===== config.mk =====
export PLATFORM = ihp-sg13g2
export DESIGN_NAME = layer_frame_packer
export DESIGN_NICKNAME = d
export VERILOG_FILES = /design/src/rtl/layer_frame_packer.sv
export SDC_FILE = /design/constraint.sdc
export NUM_CORES = 1
export LEC_CHECK = 0
export ABC_AREA = 1
export BUFFER_PORTS_ARGS = -buffer_cell sg13g2_buf_4
export CORE_MARGIN = 17
export CORE_UTILIZATION = 53
export DETAILED_ROUTE_END_ITERATION = 12
export PLACE_DENSITY = 0.72
export SYNTH_ARGS = -nofsm -noshare
export SYNTH_HDL_FRONTEND = slang
export SYNTH_SLANG_ARGS = --single-unit

===== constraint.sdc =====
create_clock -name clk_core -period 1.9 [get_ports clk_core]
set_input_delay 0.38 -clock clk_core [delete_from_list [all_inputs] [get_ports clk_core]]
set_output_delay 0.38 -clock clk_core [all_outputs]
set_load 0.05 [all_outputs]

===== src/rtl/layer_frame_packer.sv =====
// Store-and-forward packer: one frame in, [tdest][length][payload] out; output starts the cycle after input tlast.
// Input stalls (tready low) while a packet drains; output holds data/tlast steady under m_axis_tready backpressure.
module layer_frame_packer #(
   parameter int DEPTH = 64
) (
   input  logic        clk_core,
   input  logic        clk_core_rst,
   input  logic [7:0]  s_axis_tdata,
   input  logic [7:0]  s_axis_tdest,
   input  logic        s_axis_tlast,
   input  logic        s_axis_tvalid,
   output logic        s_axis_tready,
   output logic [7:0]  m_axis_tdata,
   output logic        m_axis_tlast,
   output logic        m_axis_tvalid,
   input  logic        m_axis_tready,
   output logic        stat_frame_dropped,
   output logic [15:0] stat_dropped_count,
   output logic        status_busy
);
   localparam int         AW      = $clog2(DEPTH);
   localparam logic [7:0] DEPTH_B = 8'(DEPTH);

   typedef enum logic [2:0] {IDLE, FILL, DROP, HDR_ID, HDR_LEN, PAYLOAD} state_t;

   state_t      state_q, state_d;
   logic        rst_done_q;
   logic [7:0]  tdest_q;
   logic [7:0]  count_q;
   logic [7:0]  rd_idx_q;
   logic [15:0] drop_cnt;
   logic        drop_pulse_q;
   logic [7:0]  buf_mem [DEPTH];

   logic        s_hs, m_hs, full, last_rd, drop_evt, buf_we;
   logic [AW-1:0] wr_idx;

   // rst_done_q keeps tready low while reset is held, even though the state reads IDLE
   assign s_axis_tready = rst_done_q && (state_q inside {IDLE, FILL, DROP});
   assign m_axis_tvalid = state_q inside {HDR_ID, HDR_LEN, PAYLOAD};
   assign s_hs          = s_axis_tvalid && s_axis_tready;
   assign m_hs          = m_axis_tvalid && m_axis_tready;
   assign full          = (count_q == DEPTH_B);
   assign last_rd       = (rd_idx_q == count_q - 8'd1);

   assign stat_frame_dropped = drop_pulse_q;
   assign stat_dropped_count = drop_cnt;
   assign status_busy        = (state_q != IDLE);

   always_ff @(posedge clk_core or posedge clk_core_rst) begin
      if (clk_core_rst) state_q <= IDLE;
      else              state_q <= state_d;
   end

   always_comb begin
      state_d  = state_q;
      drop_evt = 1'b0;
      unique case (state_q)
         IDLE: begin
            if (s_hs) state_d = s_axis_tlast ? HDR_ID : FILL;
         end
         FILL: begin
            if (s_hs) begin
               if (full) begin
                  // overflow byte is discarded; a tlast here ends the frame on the spot
                  state_d  = s_axis_tlast ? IDLE : DROP;
                  drop_evt = s_axis_tlast;
               end else if (s_axis_tlast) begin
                  state_d = HDR_ID;
               end
            end
         end
         DROP: begin
            if (s_hs && s_axis_tlast) begin
               state_d  = IDLE;
               drop_evt = 1'b1;
            end
         end
         HDR_ID: begin
            if (m_hs) state_d = HDR_LEN;
         end
         HDR_LEN: begin
            if (m_hs) state_d = PAYLOAD;
         end
         PAYLOAD: begin
            if (m_hs && last_rd) state_d = IDLE;
         end
         default: state_d = IDLE;
      endcase
   end

   always_comb begin
      m_axis_tdata = 8'd0;
      m_axis_tlast = 1'b0;
      case (state_q)
         HDR_ID:  m_axis_tdata = tdest_q;
         HDR_LEN: m_axis_tdata = count_q;
         PAYLOAD: begin
            m_axis_tdata = buf_mem[rd_idx_q[AW-1:0]];
            m_axis_tlast = last_rd;
         end
         default: ;
      endcase
   end

   always_ff @(posedge clk_core or posedge clk_core_rst) begin
      if (clk_core_rst) begin
         rst_done_q   <= 1'b0;
         tdest_q      <= 8'd0;
         count_q      <= 8'd0;
         rd_idx_q     <= 8'd0;
         drop_cnt     <= 16'd0;
         drop_pulse_q <= 1'b0;
      end else begin
         rst_done_q   <= 1'b1;
         drop_pulse_q <= drop_evt;
         if (drop_evt && drop_cnt != 16'hFFFF) drop_cnt <= drop_cnt + 16'd1;
         if (state_q == IDLE && s_hs) begin
            tdest_q <= s_axis_tdest;
            count_q <= 8'd1;
         end else if (state_q == FILL && s_hs && !full) begin
            count_q <= count_q + 8'd1;
         end
         if (state_q == PAYLOAD && m_hs) rd_idx_q <= last_rd ? 8'd0 : rd_idx_q + 8'd1;
      end
   end

   // payload storage carries no reset; count_q gates what is ever read back
   assign wr_idx = (state_q == IDLE) ? '0 : count_q[AW-1:0];
   assign buf_we = s_hs && (state_q == IDLE || (state_q == FILL && !full));

   always_ff @(posedge clk_core) begin
      if (buf_we) buf_mem[wr_idx] <= s_axis_tdata;
   end
endmodule


* Word-level counts from Yosys, hierarchy flattened *
Memories as Yosys holds them, arrays and structs flattened.
Index checks and enable logic that the tools add are counted.

storage, ports and cells
  output and inout port bits = 29
  logic and storage cells = 70
  RAM bits = 512
  memories = 1
  register bits = 45

cells by class
  reductions and logical operators = 20
  add/subtract/negate cells = 4
  multiplexer cells = 23
  eq/ne operators = 15

memory list
  memory   words  bits a word  read ports  clocked after Yosys merged registers in  wr ports  RTL line  source
  buf_mem  64     8            1           0                                        1         33        logic [7:0] buf_mem [DEPTH];

operators with widths
  kind                                                  count
  two-way mux 3 bit                                     8
  two-way mux 8 bit                                     3
  case mux 8 bit (3 select lines)                       1
  case mux 3 bit (6 select lines)                       1
  adder 16 x 1 -> 16 bit (second input constant)        1
  adder 8 x 1 -> 8 bit (second input constant)          2
  != test 16 bit (second input constant)                1
  logical AND 1 bit                                     12
  != test 2 bit (second input constant)                 5
  nonzero test 3 bit                                    3
  equality test 8 x 7 -> 1 bit (second input constant)  1
  equality test 8 bit                                   1
  subtractor 8 x 1 -> 8 bit (second input constant)     1
  AND reduction 7 bit                                   1
  equality test 3 x 2 -> 1 bit (second input constant)  2
  equality test 3 bit (second input constant)           2
  two-way mux 1 bit                                     6
  two-way mux 6 bit                                     1
  two-way mux 2 bit                                     2
  equality test 3 x 1 -> 1 bit (second input constant)  1
  logical NOT 3 bit                                     1
  != test 3 bit (second input constant)                 1
  != test 2 x 1 -> 1 bit (second input constant)        1
  case mux 1 bit (2 select lines)                       1
  other kinds (3)                                       3

* Logic depth before layout (Yosys ltp) *
Gate-level depths: netlist of the first run.

  word-level depth = 8
  depth in mapped cells = 19

* Least setup slack after synthesis of the first run *
No wires, ideal clock.

  kind = reg2out
  from = register rd_idx_q[0]
  to = output port m_axis_tdata[3]
  data required time = 1520 ps
  setup slack = 39 ps
  stages on the path, launching flop included = 11
  path buffers = 4
  arrival = 1481 ps
  path through = dfrbpq_1 buf_1 buf_1 buf_1 buf_1 a21oi_1 o21ai_1 nand3_1 nand3_1 a21oi_1 o21ai_1

on the way
  longest elaborated chain between the ends = 2

RTL lines
  element                          RTL line  source
  from (decl)                      30        logic [7:0] rd_idx_q;
  from (signal assigned)           124       if (state_q == PAYLOAD && m_hs) rd_idx_q <= last_rd ? 8'd0 : rd_idx_q + 8'd1;
  memory read (64 x 8 bit)         --
  case mux 8 bit (3 select lines)  95        case (state_q)
  to (decl)                        13        output logic [7:0] m_axis_tdata,

Every way passes these cells.

* Final worst setup path of the first run *
  from = register rd_idx_q[0]
  to = output port m_axis_tdata[5]

The elaborated chain is that of the path after synthesis.

==> results of run 1 <==
-- worst max-delay path, delay by kind of cell (launching register included) --
kind	cells	cell delay [ns]
flops	1	0.24
simple gates	8	0.65
compound gates	1	0.08
buf+inv	6	0.65
-- cells in the mapped netlist --
cell,instances,area share (%)
a21o_1,2,0.050
nand3b_1,2,0.050
nor2_2,4,0.085
tiehi,1,0.014
nor2_1,37,0.52
xor2_1,5,0.14
nand2b_1,248,4.4
dfrbpq_1,557,53
buf_2,40,0.71
buf_1,180,2.5
o21ai_1,411,7.3
nand3_1,495,8.8
nor2b_1,16,0.28
a221oi_1,3,0.085
nor4_1,3,0.064
inv_4,1,0.021
buf_16,1,0.089
buf_8,61,2.8
xnor2_1,13,0.37
a22oi_1,63,1.3
and3_1,3,0.074
inv_1,47,0.50
mux2_1,9,0.32
nor3_1,23,0.41
a21oi_1,96,1.7
inv_2,5,0.071
nor3_2,3,0.096
nand2_1,818,12
buf_4,61,1.7
nand2_2,26,0.55
and2_1,2,0.035
nand4_1,4,0.085
-- sequential cells by signal, indices dropped and copies added (netlist names) --
name                count
state_q                 3
buf_mem               512
stat_dropped_count     16
count_q                 8
stat_frame_dropped      1
rd_idx_q                8
tdest_q                 8
rst_done_q              1
-- kinds of logic after synthesis --
| kind of cell | count (synthesis) | share of synthesized area, % |
|---|---|---|
| other cells | 1 | 0.0142 |
| buf+inv | 396 | 8.47 |
| simple gates | 1684 | 27.0 |
| compound gates | 575 | 10.4 |
| mux | 9 | 0.319 |
| flops | 557 | 53.2 |
| xor+xnor | 18 | 0.510 |
-- report_power, final --
group / total, W / switching [W] / internal (W)
sequential: 0.0194 / 0.000747 / 0.0186
combinational: 0.0113 / 0.00637 / 0.00495
clock: 0.0111 / 0.00363 / 0.00744
-- stage by stage --
stage                     cell area, um^2  instances  hold slack [ns]
after floorplan                     55000       3752            0.263
after global placement              56800       3979            0.274
after detailed placement            56900       3983            0.277
after CTS                           61900       4080            0.166
after global routing                62600       4092            0.124
final                               62600       4092            0.223
-- routing by layer --
| metal | global-route usage [%] | vias to the layer above | share of wire [%] |
|---|---|---|---|
| Metal5 | 0.0230 | - | 0.18 |
| Metal4 | 0.666 | 23 | 6.1 |
| Metal3 | 20.8 | 861 | 45 |
| Metal2 | 29.4 | 11100 | 48 |
| Metal1 | - | 12400 | - |
-- how the worst max path moves through the flow --
stage,to,slack [ns],from,cells past startpoint
after floorplan,m_axis_tdata[3],0.04,rd_idx_q[0],10
after global placement,m_axis_tdata[2],-0.27,rd_idx_q[0],14
after detailed placement,m_axis_tdata[1],-0.41,rd_idx_q[1],15
after CTS,m_axis_tdata[4],-0.45,rd_idx_q[0],11
after global routing,m_axis_tdata[7],-0.57,rd_idx_q[0],12
final,m_axis_tdata[5],-0.44,rd_idx_q[0],15
-- cells in the final DEF, fill, tap and decap left out, types with 14 or more instances in the layout --
cell type    n
a21oi_2     15
dfrbpq_1   555
buf_8       85
buf_4       85
nand2_1    782
nand3_1    495
inv_1       44
nand2b_1   248
nor2_1      32
nand2_2     62
buf_1      271
a22oi_1     63
nor3_1      18
buf_16     109
o21ai_1    411
tiehi      513
nor2b_1     14
a21oi_1     81
buf_2      133
-- area by class of cell --
cell class                      count  area (um^2)
Sequential cell                   557        27300
Clock buffer                       98         4420
Tie cell                          513         3720
Fill cell                        4722        32500
Inverter                           53          316
Multi-Input combinational cell   2286        19900
Timing Repair Buffer              585         6930
-- what timing repair did --
item	in CTS	in global routing
gates resized for setup	96	148
setup buffers	4	15
pin swaps	54	43
cloned	0	0
setup endpoints to repair	20	394
==> impl_metrics.tcl, run 1 <==
set metrics [dict create \
    die_w_um 345 \
    p_leak_nw 2430 \
    preCtsSetupSlack_ns -0.407 \
    io_pins 50 \
    ys_seq_area_share_pct 53.2 \
    rsz0062_at_grt "true" \
    overflow 0 \
    setup_viol 9 \
    clkTransAtPathRegs_ns 0.02 \
    first_global_vias 23700 \
    cts.sinks 557 \
    critPathSlowestCell "dfrbpq_2" \
    hold_viol 0 \
    ys_ff_latch 557 \
    wire_per_inst_um 28.3 \
    max_cap_violations 0 \
    grt_max_degree 17 \
    dr_wl_metal4_um 7080 \
    drcViolationCount 0 \
    yosysUniqueCellTypes 32 \
    r2r-start "count_q[0]" \
    syn_area_per_cell_um2 15.8 \
    num_vias 24400 \
    drtIter0Drc 1672 \
    ir_worst_vdd_uv 15500 \
    violations "fanout limit, setup timing" \
    fin_ws_ns -0.438 \
    r2r_cells 16 \
    hold_buffers 0 \
    worstSetupEndpointType "primary output" \
    crit_path_start_kind "flop" \
    clk_latency_ns 0.35 \
    status "finished, violations left" \
    cts_buffer_depth 3 \
    fin_nets 4104 \
    yosysWarnings 1 \
    cp.required_ns 1.52 \
    cp_slowest_stage_delay_ns 0.24 \
    numCtsBuffers 87 \
    tightest_slew_ns 0.394 \
    cts-root-buf "buf_16" \
    areaGrowthSynthToFinish_pct 22.1 \
    port_buffers 49 \
    antenna_found_initial 0 \
    grt_usage_pct 12.5 \
    rows 81 \
    holdPathEnd "tdest_q[2]" \
    slew_headroom_pct 84.3 \
    diodes 0 \
    post-route-util_pct 65.8 \
    wirelength_metal2_um 56100 \
    critical_path_arrival_ns 1.96 \
    r2r_slack_ns 0.08 \
    antenna_left 0 \
    finalCriticalPeriod_ns 2.34 \
    num_tap_cells 0 \
    crit_type "flop to primary output" \
    dpl.hpwl_um 87100 \
    die-area_um2 119000 \
    fin_skew_ns 0.0192 \
    final.period_utilization_pct 123 \
    cts_tree "built" \
    cts.htree.levels 4 \
    power_w 0.0418 \
    core_area_um2 95100 \
    fmax_mhz 428 \
    syn-cell-area_um2 51200 \
    grt_first_pass_wirelength_um 171000 \
    cp_max_fo 8 \
    dr.pass1.iters 5 \
    drive_above_1_share_pct 12.7 \
    whs_path_depth 2 \
    initial_utilization_pct 53.9 \
    gp_congestion 0.497 \
    tns_ns -3.36 \
    drv_fanout 1 \
    path_cells "nor2_2 > buf_8 > buf_8 > buf_8 > buf_4 > a22oi_1 > nand3_1 > nand3_1 > nand3_1 > buf_4 > nand3_1 > nand2_2 > nand2_2 > nand2_2 > buf_8" \
    finalMaxSlewViolations 0 \
    syn_inst 3240 \
    power_density_nw_per_um2 667 \
    wl_um 116000 \
    worstHoldStart "s_axis_tdest[2]" \
    metal3_length_um 52300 \
    routed_via_density 5.97 \
    die_h_um 345 \
    hold_class "input port to flop" \
    rr_endpoint "buf_mem[62][3]" \
]
Note: power is estimated with default switching activity, not from simulation.
==> run 2: changes to the inputs <==
--- a/config.mk
+++ b/config.mk
@@ -10,7 +10,7 @@
 export CORE_MARGIN = 17
 export CORE_UTILIZATION = 53
 export DETAILED_ROUTE_END_ITERATION = 12
-export PLACE_DENSITY = 0.72
+export PLACE_DENSITY_LB_ADDON = 0.2
 export SYNTH_ARGS = -nofsm -noshare
 export SYNTH_HDL_FRONTEND = slang
 export SYNTH_SLANG_ARGS = --single-unit
==> run 2 against run 1 <==
Effect of this change: the flow still finishes with violations (fanout limit, setup timing); sequential share of layout area about the same; critical path depth down 1; largest power group unchanged; worst setup slack improved by 0.012 ns; clock power about the same.
==> impl_metrics.tcl, run 2 (same netlist as run 1, synthesis figures left out) <==
set metrics [dict create \
    drive_above_1_share_pct 12.4 \
    cts.sinks 557 \
    p_leak_nw 2440 \
    r2r_slack_ns 0.09 \
    fin_ws_ns -0.427 \
    regMostFlops "buf_mem" \
    overflow 0 \
    largest_register_ffs 512 \
    final_common_cell "nand2_1" \
    num_tap_cells 0 \
    final.period_utilization_pct 122 \
    fillers 4681 \
    post-route-util_pct 65.8 \
    grt_usage_pct 12.9 \
    fin_nets 4123 \
    die-area_um2 119000 \
    stdcell_count 4111 \
    clkTransAtPathRegs_ns 0.02 \
    hold_viol 0 \
    tightest_slew_ns 0.420 \
    max_cap_violations 0 \
    critical_path_arrival_ns 1.95 \
    clkPwrFrac_pct 26.6 \
    drv_fanout 1 \
    dr.pass1.iters 5 \
    crit_path_start_kind "flop" \
    p_int_w 0.0309 \
    setup_viol 9 \
    crit_type "flop to primary output" \
    numCtsBuffers 87 \
    rsz0062_at_grt "true" \
    die_w_um 345 \
    cts-root-buf "buf_16" \
    drtIter0Drc 1898 \
    num_vias 25100 \
    cts.htree.levels 4 \
    routed_via_density 6.10 \
    p_comb_share_pct 27.0 \
    clk_latency_ns 0.33 \
    worstSetupEndpointType "primary output" \
    core_area_um2 95100 \
    antenna_found_initial 0 \
    cp.required_ns 1.52 \
    cp_max_fo 8 \
    areaGrowthSynthToFinish_pct 22.2 \
    die_h_um 345 \
    finalMaxSlewViolations 0 \
    slew_headroom_pct 83.3 \
    preCtsSetupSlack_ns -0.418 \
    drcViolationCount 0 \
    io_pins 50 \
    diodes 0 \
    finalCriticalPeriod_ns 2.33 \
    ir_worst_vdd_uv 49000 \
    status "finished, violations left" \
    finalInstanceArea_um2 62600 \
    antenna_left 0 \
    grt_max_degree 17 \
    tns_ns -3.37 \
    wl_um 120000 \
    dpl.hpwl_um 91700 \
    grt_first_pass_wirelength_um 178000 \
    fmax_mhz 430 \
    dpl_cell_area_um2 57000 \
    dp_cells 3989 \
    final_cell_mix "nand2_1 (785), dfrbpq_1 (554), tiehi (513), nand3_1 (495), o21ai_1 (411)" \
    violations "fanout limit, setup timing" \
    power_density_nw_per_um2 667 \
    hold_buffers 0 \
    port_buffers 49 \
    rows 81 \
    initial_utilization_pct 53.9 \
    cts_buffer_depth 3 \
    cts_tree "built" \
    hold_class "input port to flop" \
    wire_per_inst_um 29.2 \
    fin_skew_ns 0.00742 \
    first_global_vias 24300 \
    power_frac_seq_pct 46.4 \
    netSwitchingPower_w 0.0108 \
    p_sw_share_pct 25.9 \
    gp_congestion 0.525 \
]
## run 2: timing repair
action / 4_1_cts / 5_1_grt
gates resized for setup: 74 / 121
pin swaps: 35 / 53
setup buffers: 14 / 13
endpoints found under the setup margin: 83 / 407
## run 2: power by group through the flow
| stage | Clock [W] | Sequential [W] | Combinational (W) |
|---|---|---|---|
| finish | 0.0111 | 0.0194 | 0.0113 |
| CTS | 0.0111 | 0.0194 | 0.0107 |
| global placement | 0 | 0.0194 | 0.00986 |
| floorplan | 0 | 0.0192 | 0.00582 |
| global route | 0.0115 | 0.0195 | 0.0121 |
| detailed placement | 0 | 0.0195 | 0.0101 |
## run 2: per-stage QoR
| step | hold slack (ns) | power, W |
|---|---|---|
| floorplan | 0.263 | 0.0250 |
| detailed placement | 0.276 | 0.0296 |
| global placement | 0.274 | 0.0293 |
| finish | 0.241 | 0.0417 |
| CTS | 0.180 | 0.0412 |
| global route | 0.181 | 0.0432 |
## run 2: cell type report
cell class | count | area, um^2 | share of cell area, %
multi-input combinational | 2286 | 19800 | 31.7
timing repair buffer | 604 | 7020 | 11.2
clock buffer | 98 | 4420 | 7.06
sequential | 557 | 27300 | 43.6
tie | 513 | 3720 | 5.95
inverter | 53 | 308 | 0.493
## run 2: worst max-delay path, stage by stage (launching register included)
cell and delay, ns:
dfrbpq_2 0.22, nand2_2 0.08, inv_2 0.06, buf_8 0.09, buf_1 0.14, buf_2 0.13, buf_4 0.12, a22oi_1 0.07
nand3_1 0.05, nand3_1 0.11, nand3_1 0.09, nand3_1 0.12, a21oi_2 0.13, nand2b_1 0.10, buf_4 0.13
## run 2: layer usage
layer / routed length [um] / track usage, % / part of all wire [%] / vias to the layer above
Metal5: 443 / 0.0864 / 0.37 / -
Metal4: 7440 / 0.478 / 6.2 / 26
Metal3: 52200 / 20.5 / 43 / 1013
Metal2: 60100 / 31.6 / 50 / 11600
Metal1: - / - / - / 12400
## run 2: final timing paths
path / start / end / cells after the start
worst max-delay path: rd_idx_q[0] / m_axis_tdata[7] / 14
worst min-delay path: s_axis_tdest[0] / tdest_q[0] / 2
worst max register to register: state_q[1] / buf_mem[12][4] / 12
worst min register to register: buf_mem[11][6] / buf_mem[11][6] / 2
max in group asynchronous: clk_core_rst / count_q[0] / 4
min in group asynchronous: clk_core_rst / tdest_q[7] / 2
==> run 3: changes to the inputs <==
--- a/config.mk
+++ b/config.mk
@@ -11,6 +11,7 @@
 export CORE_UTILIZATION = 53
 export DETAILED_ROUTE_END_ITERATION = 12
 export PLACE_DENSITY_LB_ADDON = 0.2
+export SETUP_SLACK_MARGIN = 0.15
 export SYNTH_ARGS = -nofsm -noshare
 export SYNTH_HDL_FRONTEND = slang
 export SYNTH_SLANG_ARGS = --single-unit
==> run 3 against run 2 <==
Effect of this change: the run still ends with fanout limit, setup timing unresolved; sequential power barely moved; total power increased by 2.0%; register-to-register slack better by 0.08 ns; fmax shrank 6.1%; highest routed layer unchanged; utilization increased by 1.8 points; first-iteration DRC count is 7.5% lower; routed wire length up 1.7%; global-route usage up 0.16 points; via count is 1.7% higher; design area rose by 2.7%; die area did not move; critical path depth is 1 higher.
==> impl_metrics.tcl, run 3 (same netlist as run 1, synthesis figures left out) <==
set metrics [dict create \
    status "finished, violations left" \
    violations "fanout limit, setup timing" \
    holdPathEnd "buf_mem[44][1]" \
    power_density_nw_per_um2 662 \
    tightest_slew_ns 0.444 \
    rows 81 \
    worstSetupEndpointType "primary output" \
    worstHoldStart "s_axis_tdata[1]" \
    antenna_left 0 \
    largest_register_ffs 512 \
    max_cap_violations 0 \
    clk_latency_ns 0.35 \
    antenna_found_initial 0 \
    numCtsBuffers 87 \
    fin_skew_ns 0.0230 \
    gp_congestion 0.551 \
    die_h_um 345 \
    p_leak_nw 2380 \
    r2r_slack_ns 0.17 \
    cts.sinks 557 \
    drive_above_1_share_pct 15.3 \
    cts_tree "built" \
    grt_max_degree 17 \
    post-route-util_pct 67.6 \
    dpl.hpwl_um 91100 \
    hold_buffers 0 \
    regMostFlops "buf_mem" \
    dp_cells 3968 \
    num_tap_cells 0 \
    fin_nets 4154 \
    dr.pass1.iters 5 \
    hold_viol 0 \
    startpoint "rd_idx_q[0]" \
    critPathSlowestCell "dfrbpq_2" \
    path_cells "nand2_2 > inv_4 > buf_8 > buf_16 > buf_8 > a22oi_1 > nand3_1 > nand3_1 > nand3_1 > buf_4 > nand3_1 > nand2_2 > nand2_2 > nand2_2 > buf_8" \
    overflow 0 \
    wire_per_inst_um 29.5 \
    die-area_um2 119000 \
    core_area_um2 95100 \
    hold_class "input port to flop" \
    first_global_vias 24400 \
    drcViolationCount 0 \
    crit_path_start_kind "flop" \
    num_vias 25500 \
    cp_slowest_stage_delay_ns 0.27 \
    slew_headroom_pct 82.3 \
    critical_path_arrival_ns 2.10 \
    final_common_cell "nand2_1" \
    port_buffers 49 \
    finalInstanceArea_um2 64300 \
    ir_worst_vdd_uv 23500 \
    finalCriticalPeriod_ns 2.48 \
    grt_usage_pct 13.1 \
    whs_ns 0.241 \
    crit_type "flop to primary output" \
    cts.htree.levels 4 \
    drv_fanout 1 \
    dpl_cell_area_um2 56900 \
    cp.required_ns 1.52 \
    wl_um 122000 \
    clkTransAtPathRegs_ns 0.03 \
    die_w_um 345 \
    io_pins 50 \
    fillers 4500 \
    initial_utilization_pct 53.9 \
    cts_buffer_depth 3 \
    setup_viol 9 \
    rr_endpoint "buf_mem[27][3]" \
    power_w 0.0426 \
    areaGrowthSynthToFinish_pct 25.5 \
    fmax_mhz 403 \
    final_cell_mix "nand2_1 (739), dfrbpq_1 (549), tiehi (513), nand3_1 (495), o21ai_1 (411)" \
    crit_family "simple AND/OR/NAND/NOR gates" \
    rsz0062_at_grt "true" \
    cts-root-buf "buf_16" \
    final.period_utilization_pct 130 \
    diodes 0 \
    routed_via_density 6.15 \
    r2r-start "state_q[1]" \
    cp_max_fo 6 \
    crit_buf_inv 6 \
    path_depth 15 \
    whs_path_depth 3 \
    grt_first_pass_wirelength_um 179000 \
    r2r_cells 11 \
    drtIter0Drc 1756 \
    stdcell_count 4142 \
    finalMaxSlewViolations 0 \
    fin_ws_ns -0.579 \
]
-- run 3: worst max-delay path by stage --
stage / end / slack, ns
after floorplan: stat_dropped_count[6] / 0.15
after global placement: m_axis_tdata[5] / -0.40
after detailed placement: m_axis_tdata[1] / -0.42
after CTS: m_axis_tdata[5] / -0.60
after global routing: m_axis_tdata[5] / -0.73
final: m_axis_tdata[5] / -0.58
-- run 3: tightest hold or removal path, cell delays in order --
cell and delay [ns]:
buf_4 0.08, nand3_1 0.04, nand2_1 0.04
-- run 3: metal layers --
| metal | vias to the layer above | wire length, um | GRT usage, % |
|---|---|---|---|
| Metal1 | 12500 | - | - |
| Metal3 | 1097 | 53900 | 20.9 |
| Metal5 | - | 310 | 0.0374 |
| Metal4 | 32 | 8690 | 1.08 |
| Metal2 | 11900 | 59300 | 31.2 |
-- run 3: cell type report --
cell class	instances	area [um^2]	area share [%]
inverter	53	330	0.513
multi-input combinational	2286	20100	31.2
sequential	557	27300	42.4
timing repair buffer	635	8450	13.1
tie	513	3720	5.79
clock buffer	98	4420	6.88
-- run 3: where the power goes --
| part | internal (W) | total [W] | switching (W) |
|---|---|---|---|
| combinational | 0.00550 | 0.0120 | 0.00651 |
| sequential | 0.0186 | 0.0195 | 0.000829 |
| clock | 0.00744 | 0.0111 | 0.00368 |
-- run 3: what timing repair did --
item                                    4_1_cts  5_1_grt
resized for setup                           160      254
setup buffers                                23       53
pin swaps                                    61       72
endpoints found under the setup margin      473      468
endpoints found under the hold margin         0        0
-- run 3: through the flow --
| stage | setup slack (ns) | TNS (ns) |
|---|---|---|
| 2_1_floorplan | 0.150 | 0 |
| 3_3_place_gp | -0.398 | -3.34 |
| 3_5_place_dp | -0.423 | -4.20 |
| 4_1_cts | -0.602 | -4.76 |
| 5_1_grt | -0.725 | -5.72 |
| 6_report | -0.579 | -4.34 |
